==> src/rtl/id_ex_stage_if.sv <==
// ID/EX stage bus: decoded instruction fields from ID, registered copies
// towards EX, and the pipeline control signals flush, hold and stall.
interface id_ex_stage_if #(
  parameter int XLEN  = 32,
  parameter int CNT_W = 16
);
  // ID side
  logic             id_valid;
  logic             id_mem_rd;
  logic             id_mem_wr;
  logic             id_reg_wr;
  logic             id_mux_reg_wr;
  logic             id_mux_ula;
  logic             id_branch;
  logic [1:0]       id_ula_op;
  logic [XLEN-1:0]  id_pc;
  logic [XLEN-1:0]  id_rs1_data;
  logic [XLEN-1:0]  id_rs2_data;
  logic [XLEN-1:0]  id_imm;
  logic [4:0]       id_rs1;
  logic [4:0]       id_rs2;
  logic [4:0]       id_rd;
  logic [2:0]       id_funct3;
  logic             id_funct7b5;
  // pipeline control
  logic             flush;
  logic             hold;
  logic             stall;
  // EX side
  logic             ex_valid;
  logic             ex_mem_rd;
  logic             ex_mem_wr;
  logic             ex_reg_wr;
  logic             ex_mux_reg_wr;
  logic             ex_mux_ula;
  logic             ex_branch;
  logic [1:0]       ex_ula_op;
  logic [XLEN-1:0]  ex_pc;
  logic [XLEN-1:0]  ex_rs1_data;
  logic [XLEN-1:0]  ex_rs2_data;
  logic [XLEN-1:0]  ex_imm;
  logic [4:0]       ex_rs1;
  logic [4:0]       ex_rs2;
  logic [4:0]       ex_rd;
  logic [2:0]       ex_funct3;
  logic             ex_funct7b5;
  logic [CNT_W-1:0] bubble_cnt;

  // Driver of the ID fields and pipeline controls.
  modport master (
    output id_valid, id_mem_rd, id_mem_wr, id_reg_wr, id_mux_reg_wr, id_mux_ula,
           id_branch, id_ula_op, id_pc, id_rs1_data, id_rs2_data, id_imm,
           id_rs1, id_rs2, id_rd, id_funct3, id_funct7b5, flush, hold,
    input  stall, ex_valid, ex_mem_rd, ex_mem_wr, ex_reg_wr, ex_mux_reg_wr,
           ex_mux_ula, ex_branch, ex_ula_op, ex_pc, ex_rs1_data, ex_rs2_data,
           ex_imm, ex_rs1, ex_rs2, ex_rd, ex_funct3, ex_funct7b5, bubble_cnt
  );

  // The pipeline register itself.
  modport slave (
    input  id_valid, id_mem_rd, id_mem_wr, id_reg_wr, id_mux_reg_wr, id_mux_ula,
           id_branch, id_ula_op, id_pc, id_rs1_data, id_rs2_data, id_imm,
           id_rs1, id_rs2, id_rd, id_funct3, id_funct7b5, flush, hold,
    output stall, ex_valid, ex_mem_rd, ex_mem_wr, ex_reg_wr, ex_mux_reg_wr,
           ex_mux_ula, ex_branch, ex_ula_op, ex_pc, ex_rs1_data, ex_rs2_data,
           ex_imm, ex_rs1, ex_rs2, ex_rd, ex_funct3, ex_funct7b5, bubble_cnt
  );
endinterface

==> src/rtl/id_ex_stage.sv <==
// ID/EX pipeline register with load-use hazard detection, flush/hold
// handling and a saturating count of inserted bubbles.
module id_ex_stage #(
  parameter int XLEN  = 32,
  parameter int CNT_W = 16
) (
  input  logic         clk,
  input  logic         rst,
  id_ex_stage_if.slave bus
);

  logic rs2_used;
  logic hazard;
  logic bubble;
  logic load_ctrl;

  // Hazard detection and stall: the instruction in ID reads the register a
  // load in EX has not produced yet. rs1 is always compared, so U/J types
  // may stall spuriously; that costs one cycle and is harmless.
  always_comb begin
    rs2_used  = ~bus.id_mux_ula | bus.id_mem_wr | bus.id_branch;
    hazard    = bus.ex_valid & bus.ex_mem_rd & bus.id_valid & (bus.ex_rd != 5'd0) &
                ((bus.ex_rd == bus.id_rs1) | (rs2_used & (bus.ex_rd == bus.id_rs2)));
    bubble    = bus.flush | hazard;
    load_ctrl = ~bubble & bus.id_valid;
  end

  // NOTE: stall has no register on purpose -- it must freeze PC and IF/ID in
  // the same cycle the hazard appears, and a flush overrides it because the
  // stalled instruction is being killed anyway.
  assign bus.stall = bus.hold | (hazard & ~bus.flush);

  // Pipeline register: reset > hold > bubble (flush/hazard) > load.
  // NOTE: non-blocking assignments throughout, so every ex_* field updates
  // from the pre-edge values regardless of statement order.
  always_ff @(posedge clk) begin
    if (rst) begin
      bus.ex_valid      <= 1'b0;
      bus.ex_mem_rd     <= 1'b0;
      bus.ex_mem_wr     <= 1'b0;
      bus.ex_reg_wr     <= 1'b0;
      bus.ex_mux_reg_wr <= 1'b0;
      bus.ex_mux_ula    <= 1'b0;
      bus.ex_branch     <= 1'b0;
      bus.ex_ula_op     <= 2'b00;
      bus.ex_pc         <= '0;
      bus.ex_rs1_data   <= '0;
      bus.ex_rs2_data   <= '0;
      bus.ex_imm        <= '0;
      bus.ex_rs1        <= 5'd0;
      bus.ex_rs2        <= 5'd0;
      bus.ex_rd         <= 5'd0;
      bus.ex_funct3     <= 3'd0;
      bus.ex_funct7b5   <= 1'b0;
      bus.bubble_cnt    <= '0;
    end else if (!bus.hold) begin
      // Data and index fields always follow ID; in a bubble they are ignored
      // because ex_valid and the control bits are cleared.
      bus.ex_pc       <= bus.id_pc;
      bus.ex_rs1_data <= bus.id_rs1_data;
      bus.ex_rs2_data <= bus.id_rs2_data;
      bus.ex_imm      <= bus.id_imm;
      bus.ex_rs1      <= bus.id_rs1;
      bus.ex_rs2      <= bus.id_rs2;
      bus.ex_rd       <= bus.id_rd;
      bus.ex_funct3   <= bus.id_funct3;
      bus.ex_funct7b5 <= bus.id_funct7b5;

      // Control bits pass only for a real, non-bubbled instruction.
      bus.ex_valid      <= load_ctrl;
      bus.ex_mem_rd     <= load_ctrl & bus.id_mem_rd;
      bus.ex_mem_wr     <= load_ctrl & bus.id_mem_wr;
      bus.ex_reg_wr     <= load_ctrl & bus.id_reg_wr;
      bus.ex_mux_reg_wr <= load_ctrl & bus.id_mux_reg_wr;
      bus.ex_mux_ula    <= load_ctrl & bus.id_mux_ula;
      bus.ex_branch     <= load_ctrl & bus.id_branch;
      bus.ex_ula_op     <= load_ctrl ? bus.id_ula_op : 2'b00;

      if (bubble && (bus.bubble_cnt != {CNT_W{1'b1}}))
        bus.bubble_cnt <= bus.bubble_cnt + CNT_W'(1);
    end
  end

endmodule

==> src/flat_wrapper.sv <==
// flat-port wrapper written by rule: the top's interface ports become plain ports
module id_ex_stage_flat 
#(
  parameter int XLEN  = 32,
  parameter int CNT_W = 16
)
  (clk, rst, bus_id_valid, bus_id_mem_rd, bus_id_mem_wr, bus_id_reg_wr, bus_id_mux_reg_wr, bus_id_mux_ula, bus_id_branch, bus_id_ula_op, bus_id_pc, bus_id_rs1_data, bus_id_rs2_data, bus_id_imm, bus_id_rs1, bus_id_rs2, bus_id_rd, bus_id_funct3, bus_id_funct7b5, bus_flush, bus_hold, bus_stall, bus_ex_valid, bus_ex_mem_rd, bus_ex_mem_wr, bus_ex_reg_wr, bus_ex_mux_reg_wr, bus_ex_mux_ula, bus_ex_branch, bus_ex_ula_op, bus_ex_pc, bus_ex_rs1_data, bus_ex_rs2_data, bus_ex_imm, bus_ex_rs1, bus_ex_rs2, bus_ex_rd, bus_ex_funct3, bus_ex_funct7b5, bus_bubble_cnt);
  id_ex_stage_if #(.XLEN(XLEN), .CNT_W(CNT_W)) bus_i ();
  input  logic clk;
  input  logic rst;
  input wire logic [$bits(bus_i.id_valid)-1:0] bus_id_valid;
  input wire logic [$bits(bus_i.id_mem_rd)-1:0] bus_id_mem_rd;
  input wire logic [$bits(bus_i.id_mem_wr)-1:0] bus_id_mem_wr;
  input wire logic [$bits(bus_i.id_reg_wr)-1:0] bus_id_reg_wr;
  input wire logic [$bits(bus_i.id_mux_reg_wr)-1:0] bus_id_mux_reg_wr;
  input wire logic [$bits(bus_i.id_mux_ula)-1:0] bus_id_mux_ula;
  input wire logic [$bits(bus_i.id_branch)-1:0] bus_id_branch;
  input wire logic [$bits(bus_i.id_ula_op)-1:0] bus_id_ula_op;
  input wire logic [$bits(bus_i.id_pc)-1:0] bus_id_pc;
  input wire logic [$bits(bus_i.id_rs1_data)-1:0] bus_id_rs1_data;
  input wire logic [$bits(bus_i.id_rs2_data)-1:0] bus_id_rs2_data;
  input wire logic [$bits(bus_i.id_imm)-1:0] bus_id_imm;
  input wire logic [$bits(bus_i.id_rs1)-1:0] bus_id_rs1;
  input wire logic [$bits(bus_i.id_rs2)-1:0] bus_id_rs2;
  input wire logic [$bits(bus_i.id_rd)-1:0] bus_id_rd;
  input wire logic [$bits(bus_i.id_funct3)-1:0] bus_id_funct3;
  input wire logic [$bits(bus_i.id_funct7b5)-1:0] bus_id_funct7b5;
  input wire logic [$bits(bus_i.flush)-1:0] bus_flush;
  input wire logic [$bits(bus_i.hold)-1:0] bus_hold;
  output wire logic [$bits(bus_i.stall)-1:0] bus_stall;
  output wire logic [$bits(bus_i.ex_valid)-1:0] bus_ex_valid;
  output wire logic [$bits(bus_i.ex_mem_rd)-1:0] bus_ex_mem_rd;
  output wire logic [$bits(bus_i.ex_mem_wr)-1:0] bus_ex_mem_wr;
  output wire logic [$bits(bus_i.ex_reg_wr)-1:0] bus_ex_reg_wr;
  output wire logic [$bits(bus_i.ex_mux_reg_wr)-1:0] bus_ex_mux_reg_wr;
  output wire logic [$bits(bus_i.ex_mux_ula)-1:0] bus_ex_mux_ula;
  output wire logic [$bits(bus_i.ex_branch)-1:0] bus_ex_branch;
  output wire logic [$bits(bus_i.ex_ula_op)-1:0] bus_ex_ula_op;
  output wire logic [$bits(bus_i.ex_pc)-1:0] bus_ex_pc;
  output wire logic [$bits(bus_i.ex_rs1_data)-1:0] bus_ex_rs1_data;
  output wire logic [$bits(bus_i.ex_rs2_data)-1:0] bus_ex_rs2_data;
  output wire logic [$bits(bus_i.ex_imm)-1:0] bus_ex_imm;
  output wire logic [$bits(bus_i.ex_rs1)-1:0] bus_ex_rs1;
  output wire logic [$bits(bus_i.ex_rs2)-1:0] bus_ex_rs2;
  output wire logic [$bits(bus_i.ex_rd)-1:0] bus_ex_rd;
  output wire logic [$bits(bus_i.ex_funct3)-1:0] bus_ex_funct3;
  output wire logic [$bits(bus_i.ex_funct7b5)-1:0] bus_ex_funct7b5;
  output wire logic [$bits(bus_i.bubble_cnt)-1:0] bus_bubble_cnt;
  assign bus_i.id_valid = bus_id_valid;
  assign bus_i.id_mem_rd = bus_id_mem_rd;
  assign bus_i.id_mem_wr = bus_id_mem_wr;
  assign bus_i.id_reg_wr = bus_id_reg_wr;
  assign bus_i.id_mux_reg_wr = bus_id_mux_reg_wr;
  assign bus_i.id_mux_ula = bus_id_mux_ula;
  assign bus_i.id_branch = bus_id_branch;
  assign bus_i.id_ula_op = bus_id_ula_op;
  assign bus_i.id_pc = bus_id_pc;
  assign bus_i.id_rs1_data = bus_id_rs1_data;
  assign bus_i.id_rs2_data = bus_id_rs2_data;
  assign bus_i.id_imm = bus_id_imm;
  assign bus_i.id_rs1 = bus_id_rs1;
  assign bus_i.id_rs2 = bus_id_rs2;
  assign bus_i.id_rd = bus_id_rd;
  assign bus_i.id_funct3 = bus_id_funct3;
  assign bus_i.id_funct7b5 = bus_id_funct7b5;
  assign bus_i.flush = bus_flush;
  assign bus_i.hold = bus_hold;
  assign bus_stall = bus_i.stall;
  assign bus_ex_valid = bus_i.ex_valid;
  assign bus_ex_mem_rd = bus_i.ex_mem_rd;
  assign bus_ex_mem_wr = bus_i.ex_mem_wr;
  assign bus_ex_reg_wr = bus_i.ex_reg_wr;
  assign bus_ex_mux_reg_wr = bus_i.ex_mux_reg_wr;
  assign bus_ex_mux_ula = bus_i.ex_mux_ula;
  assign bus_ex_branch = bus_i.ex_branch;
  assign bus_ex_ula_op = bus_i.ex_ula_op;
  assign bus_ex_pc = bus_i.ex_pc;
  assign bus_ex_rs1_data = bus_i.ex_rs1_data;
  assign bus_ex_rs2_data = bus_i.ex_rs2_data;
  assign bus_ex_imm = bus_i.ex_imm;
  assign bus_ex_rs1 = bus_i.ex_rs1;
  assign bus_ex_rs2 = bus_i.ex_rs2;
  assign bus_ex_rd = bus_i.ex_rd;
  assign bus_ex_funct3 = bus_i.ex_funct3;
  assign bus_ex_funct7b5 = bus_i.ex_funct7b5;
  assign bus_bubble_cnt = bus_i.bubble_cnt;
  id_ex_stage #(.XLEN(XLEN), .CNT_W(CNT_W)) u_core (.clk(clk), .rst(rst), .bus(bus_i));
endmodule
==> config.mk <==
export PLATFORM = asap7
export DESIGN_NAME = id_ex_stage_flat
export DESIGN_NICKNAME = d
export VERILOG_FILES = /design/src/rtl/id_ex_stage_if.sv /design/src/rtl/id_ex_stage.sv /design/src/flat_wrapper.sv
export SDC_FILE = /design/constraint.sdc
export NUM_CORES = 1
export LEC_CHECK = 0
export ABC_AREA = 1
export ABC_CLOCK_PERIOD_IN_PS = 390
export BUFFER_PORTS_ARGS = -buffer_cell BUFx4_ASAP7_75t_R
export CAP_MARGIN = 20
export CORE_MARGIN = 1
export CORE_UTILIZATION = 50
export CORNER = BC
export CTS_CLUSTER_SIZE = 25
export DETAILED_ROUTE_END_ITERATION = 12
export HOLD_SLACK_MARGIN = 10.0
export PLACE_DENSITY_LB_ADDON = 0.15
export RECOVER_POWER = 50
export SYNTH_ARGS = -nofsm -noshare
export SYNTH_HDL_FRONTEND = slang
export SYNTH_SLANG_ARGS = --single-unit
==> constraint.sdc <==
# times in ps, capacitances in fF
create_clock -name clk -period 390 [get_ports clk]
set_input_delay 0 -clock clk [delete_from_list [all_inputs] [get_ports clk]]
set_output_delay 0 -clock clk [all_outputs]
set_load 0.5 [all_outputs]
==> reports/results.tsv <==
metric	value	unit
DR vias	11588	
post-synth net total	1000	
routability cong.	0.555	
cell count after synthesis	840	
vias in the first global route	9237	
row count	54	
DRC errors left	0	
clock buffer depth	2	
Clock transition at path regs	13	ps
post-synthesis register bit count	172	
failing checks	negative hold slack, max-slew violations	
Max Slew Vio Count	86	
via density per instance	6.37	
wire per inst	2.17	µm
CP Capture Type	register	
Psw	0.470	mW
# Max-Cap Violations	0	
TritonRoute pass-1 iters	4	
setup TNS	0	ps
final period utilization	0.785	
Int Power	1.40	mW
Comb pwr share	0.250	
CP max FO	148	
cell area after layout	189	µm²
Nets	1859	
CTS Sinks	172	
Distinct cells, synth	23	
largest net degree at the start of global routing	149	
DP HPWL	1.84	mm
remaining antenna violation count	0	
Final min period	306	ps
Reg power frac	0.387	
GR Overflow Total	0	
initial DRC count	145	
outcome	finished, violations left	
Port Buf Inserts	332	
PnR Total Power	1.87	mW
Slew @ Worst Pin	387	ps
Synth warnings	1	
Critical Path RT	440	ps
# resized after CTS	0	
Hold Slack	-30.4	ps
placed instance area	141	µm²
Pwr Density	9880	nW/µm²
DP Cell Count	1229	
Hold Path Class	primary input to register	
cts bufs inserted	17	
Worst-Skew Late Latency	64	ps
H-Tree Depth	4	
fmax	3.27	GHz
Die Area	278	µm²
die height	16.7	µm
Final Setup Violations	0	
mean post-synth cell area	0.128	µm²
maximum vdd drop	4710	µV
Setup CP Type	primary input to register	
sw frac	0.252	
GRT Util Overall	0.126	
first-pass GRT wire length	4.52	mm
fin cells	1819	
Core Box Area	213	µm²
Pleak	118	nW
post-synthesis sequential area ratio	0.465	
clk_skew	4.71	ps
CTS tree	built	
number of inserted diodes	0	
mapped cell area	108	µm²
final number of hold-violating endpoints	18	
CP Launch Type	primary input	
clock root cell	BUFx4	
relative slew slack	-0.209	
share of layout cells above drive strength 1	0.733	
Starting Density	0.505	
CP Data Arrival Time	356	ps
RSZ-0062 raised after global routing	no	
Routed WL	3.95	mm
area grow syn2layout	75.3	%
Die Wd	16.7	µm
IO Count	333	
Clk pwr share	0.364	
[kinds of logic (layout without fill, tap and decap cells)]
logic type / count (synthesis) / after routing / synth area share
buffers and inverters: 235 / 1106 / 0.112
and+or+nand+nor: 71 / 71 / 0.0637
AOI/OAI and AO/OA: 340 / 340 / 0.327
DFF: 172 / 172 / 0.465
xor gates and xnor gates: 22 / 22 / 0.0327
[state kept, by name (all words and copies together) (netlist names), 2 cells and up]
signal and flops:
u_core.bus.ex_ula_op 2, u_core.bus.ex_rs2_data 32, u_core.bus.ex_funct3 3, u_core.bus.ex_rd 5, u_core.bus.ex_pc 32, u_core.bus.ex_rs1_data 32
u_core.bus.ex_rs2 5, u_core.bus.ex_rs1 5, u_core.bus.bubble_cnt 16, u_core.bus.ex_imm 32
[cells in the final DEF, fill, tap and decap left out, types with 5 or more instances in the layout]
cell type	instances
BUFx2	561
BUFx4	332
OA21x2	296
INVx1	177
DFFHQNx1	172
NAND2x1	36
AOI21x1	24
NOR2x1	19
BUFx10	16
OAI21x1	15
XOR2x2	13
XNOR2x2	9
AO21x1	5
[area by class of cell]
| type | count | area (µm²) |
|---|---|---|
| clock inverters | 9 | 2.04 |
| clock buffers | 22 | 4.99 |
| repair buffers | 896 | 75.2 |
| inverters | 179 | 7.86 |
| fillers | 672 | 24.4 |
| well taps | 108 | 3.15 |
| flip-flops and latches | 172 | 50.2 |
| multi-input cells | 433 | 45.6 |
[critical path, cell delays in order]
cell    delay, ps
BUFx2          56
INVx1          52
BUFx6f         36
OA21x2         43
BUFx2          16
[timing repair]
action                                  in CTS  in global routing
hold endpoints to repair                   172                102
setup buffers                                0                  0
endpoints found under the setup margin       0                  0
hold buffers                               255                304
[worst paths after layout]
kind | cells past startpoint | slack, ps | to | startpoint
setup / recovery | 5 | 84 | u_core.bus.ex_rs1_data[22] | bus_hold
hold / removal | 3 | -30 | u_core.bus.ex_rd[4] | bus_id_rd[4]
setup reg to reg | 9 | 101 | u_core.bus.bubble_cnt[14] | u_core.bus.ex_rd[3]
hold reg to reg | 2 | 48 | u_core.bus.ex_pc[25] | u_core.bus.ex_pc[25]
[stage by stage]
| step | util | worst slack (ps) |
|---|---|---|
| after global placement | 0.662 | 104 |
| after global routing | 0.886 | 91.9 |
| after CTS | 0.782 | 103 |
| after floorplan | - | 182 |
| final | 0.886 | 83.9 |
| after detailed placement | 0.662 | 102 |
[power by group through the flow]
stage	clock network (mW)	registers (mW)	logic, mW
4_1_cts	0.673	0.720	0.372
2_1_floorplan	0	0.738	0.170
5_1_grt	0.698	0.723	0.478
3_5_place_dp	0	0.740	0.311
6_report	0.679	0.722	0.466
3_3_place_gp	0	0.739	0.310
[synth_stat cells, drive strengths merged]
library cell	count	area, µm²
XOR2	13	2.08
NAND3	3	0.612
OAI21	15	1.75
DFFHQN	172	50.2
NOR3	2	0.321
OR3	1	0.0875
AND4	2	0.204
AND2	4	0.350
BUF	56	4.17
INV	179	7.86
AO21	5	0.437
NAND2	36	3.15
XNOR2	9	1.44
AOI21	24	2.80
NOR2	21	1.95
AND3	1	0.0875
OR4	1	0.102
OA21	296	30.2
[per-layer routing]
| layer | track usage | wire length (µm) | vias up |
|---|---|---|---|
| M7 | 0 | 0 | - |
| M2 | 0.260 | 1210 | 6026 |
| M3 | 0.249 | 2060 | 915 |
| M4 | 0.0412 | 378 | 278 |
| M5 | 0.0686 | 302 | 2 |
| M1 | - | - | 4365 |
| M6 | 0 | 0 | 2 |
Power figures use the tool's default switching activity.
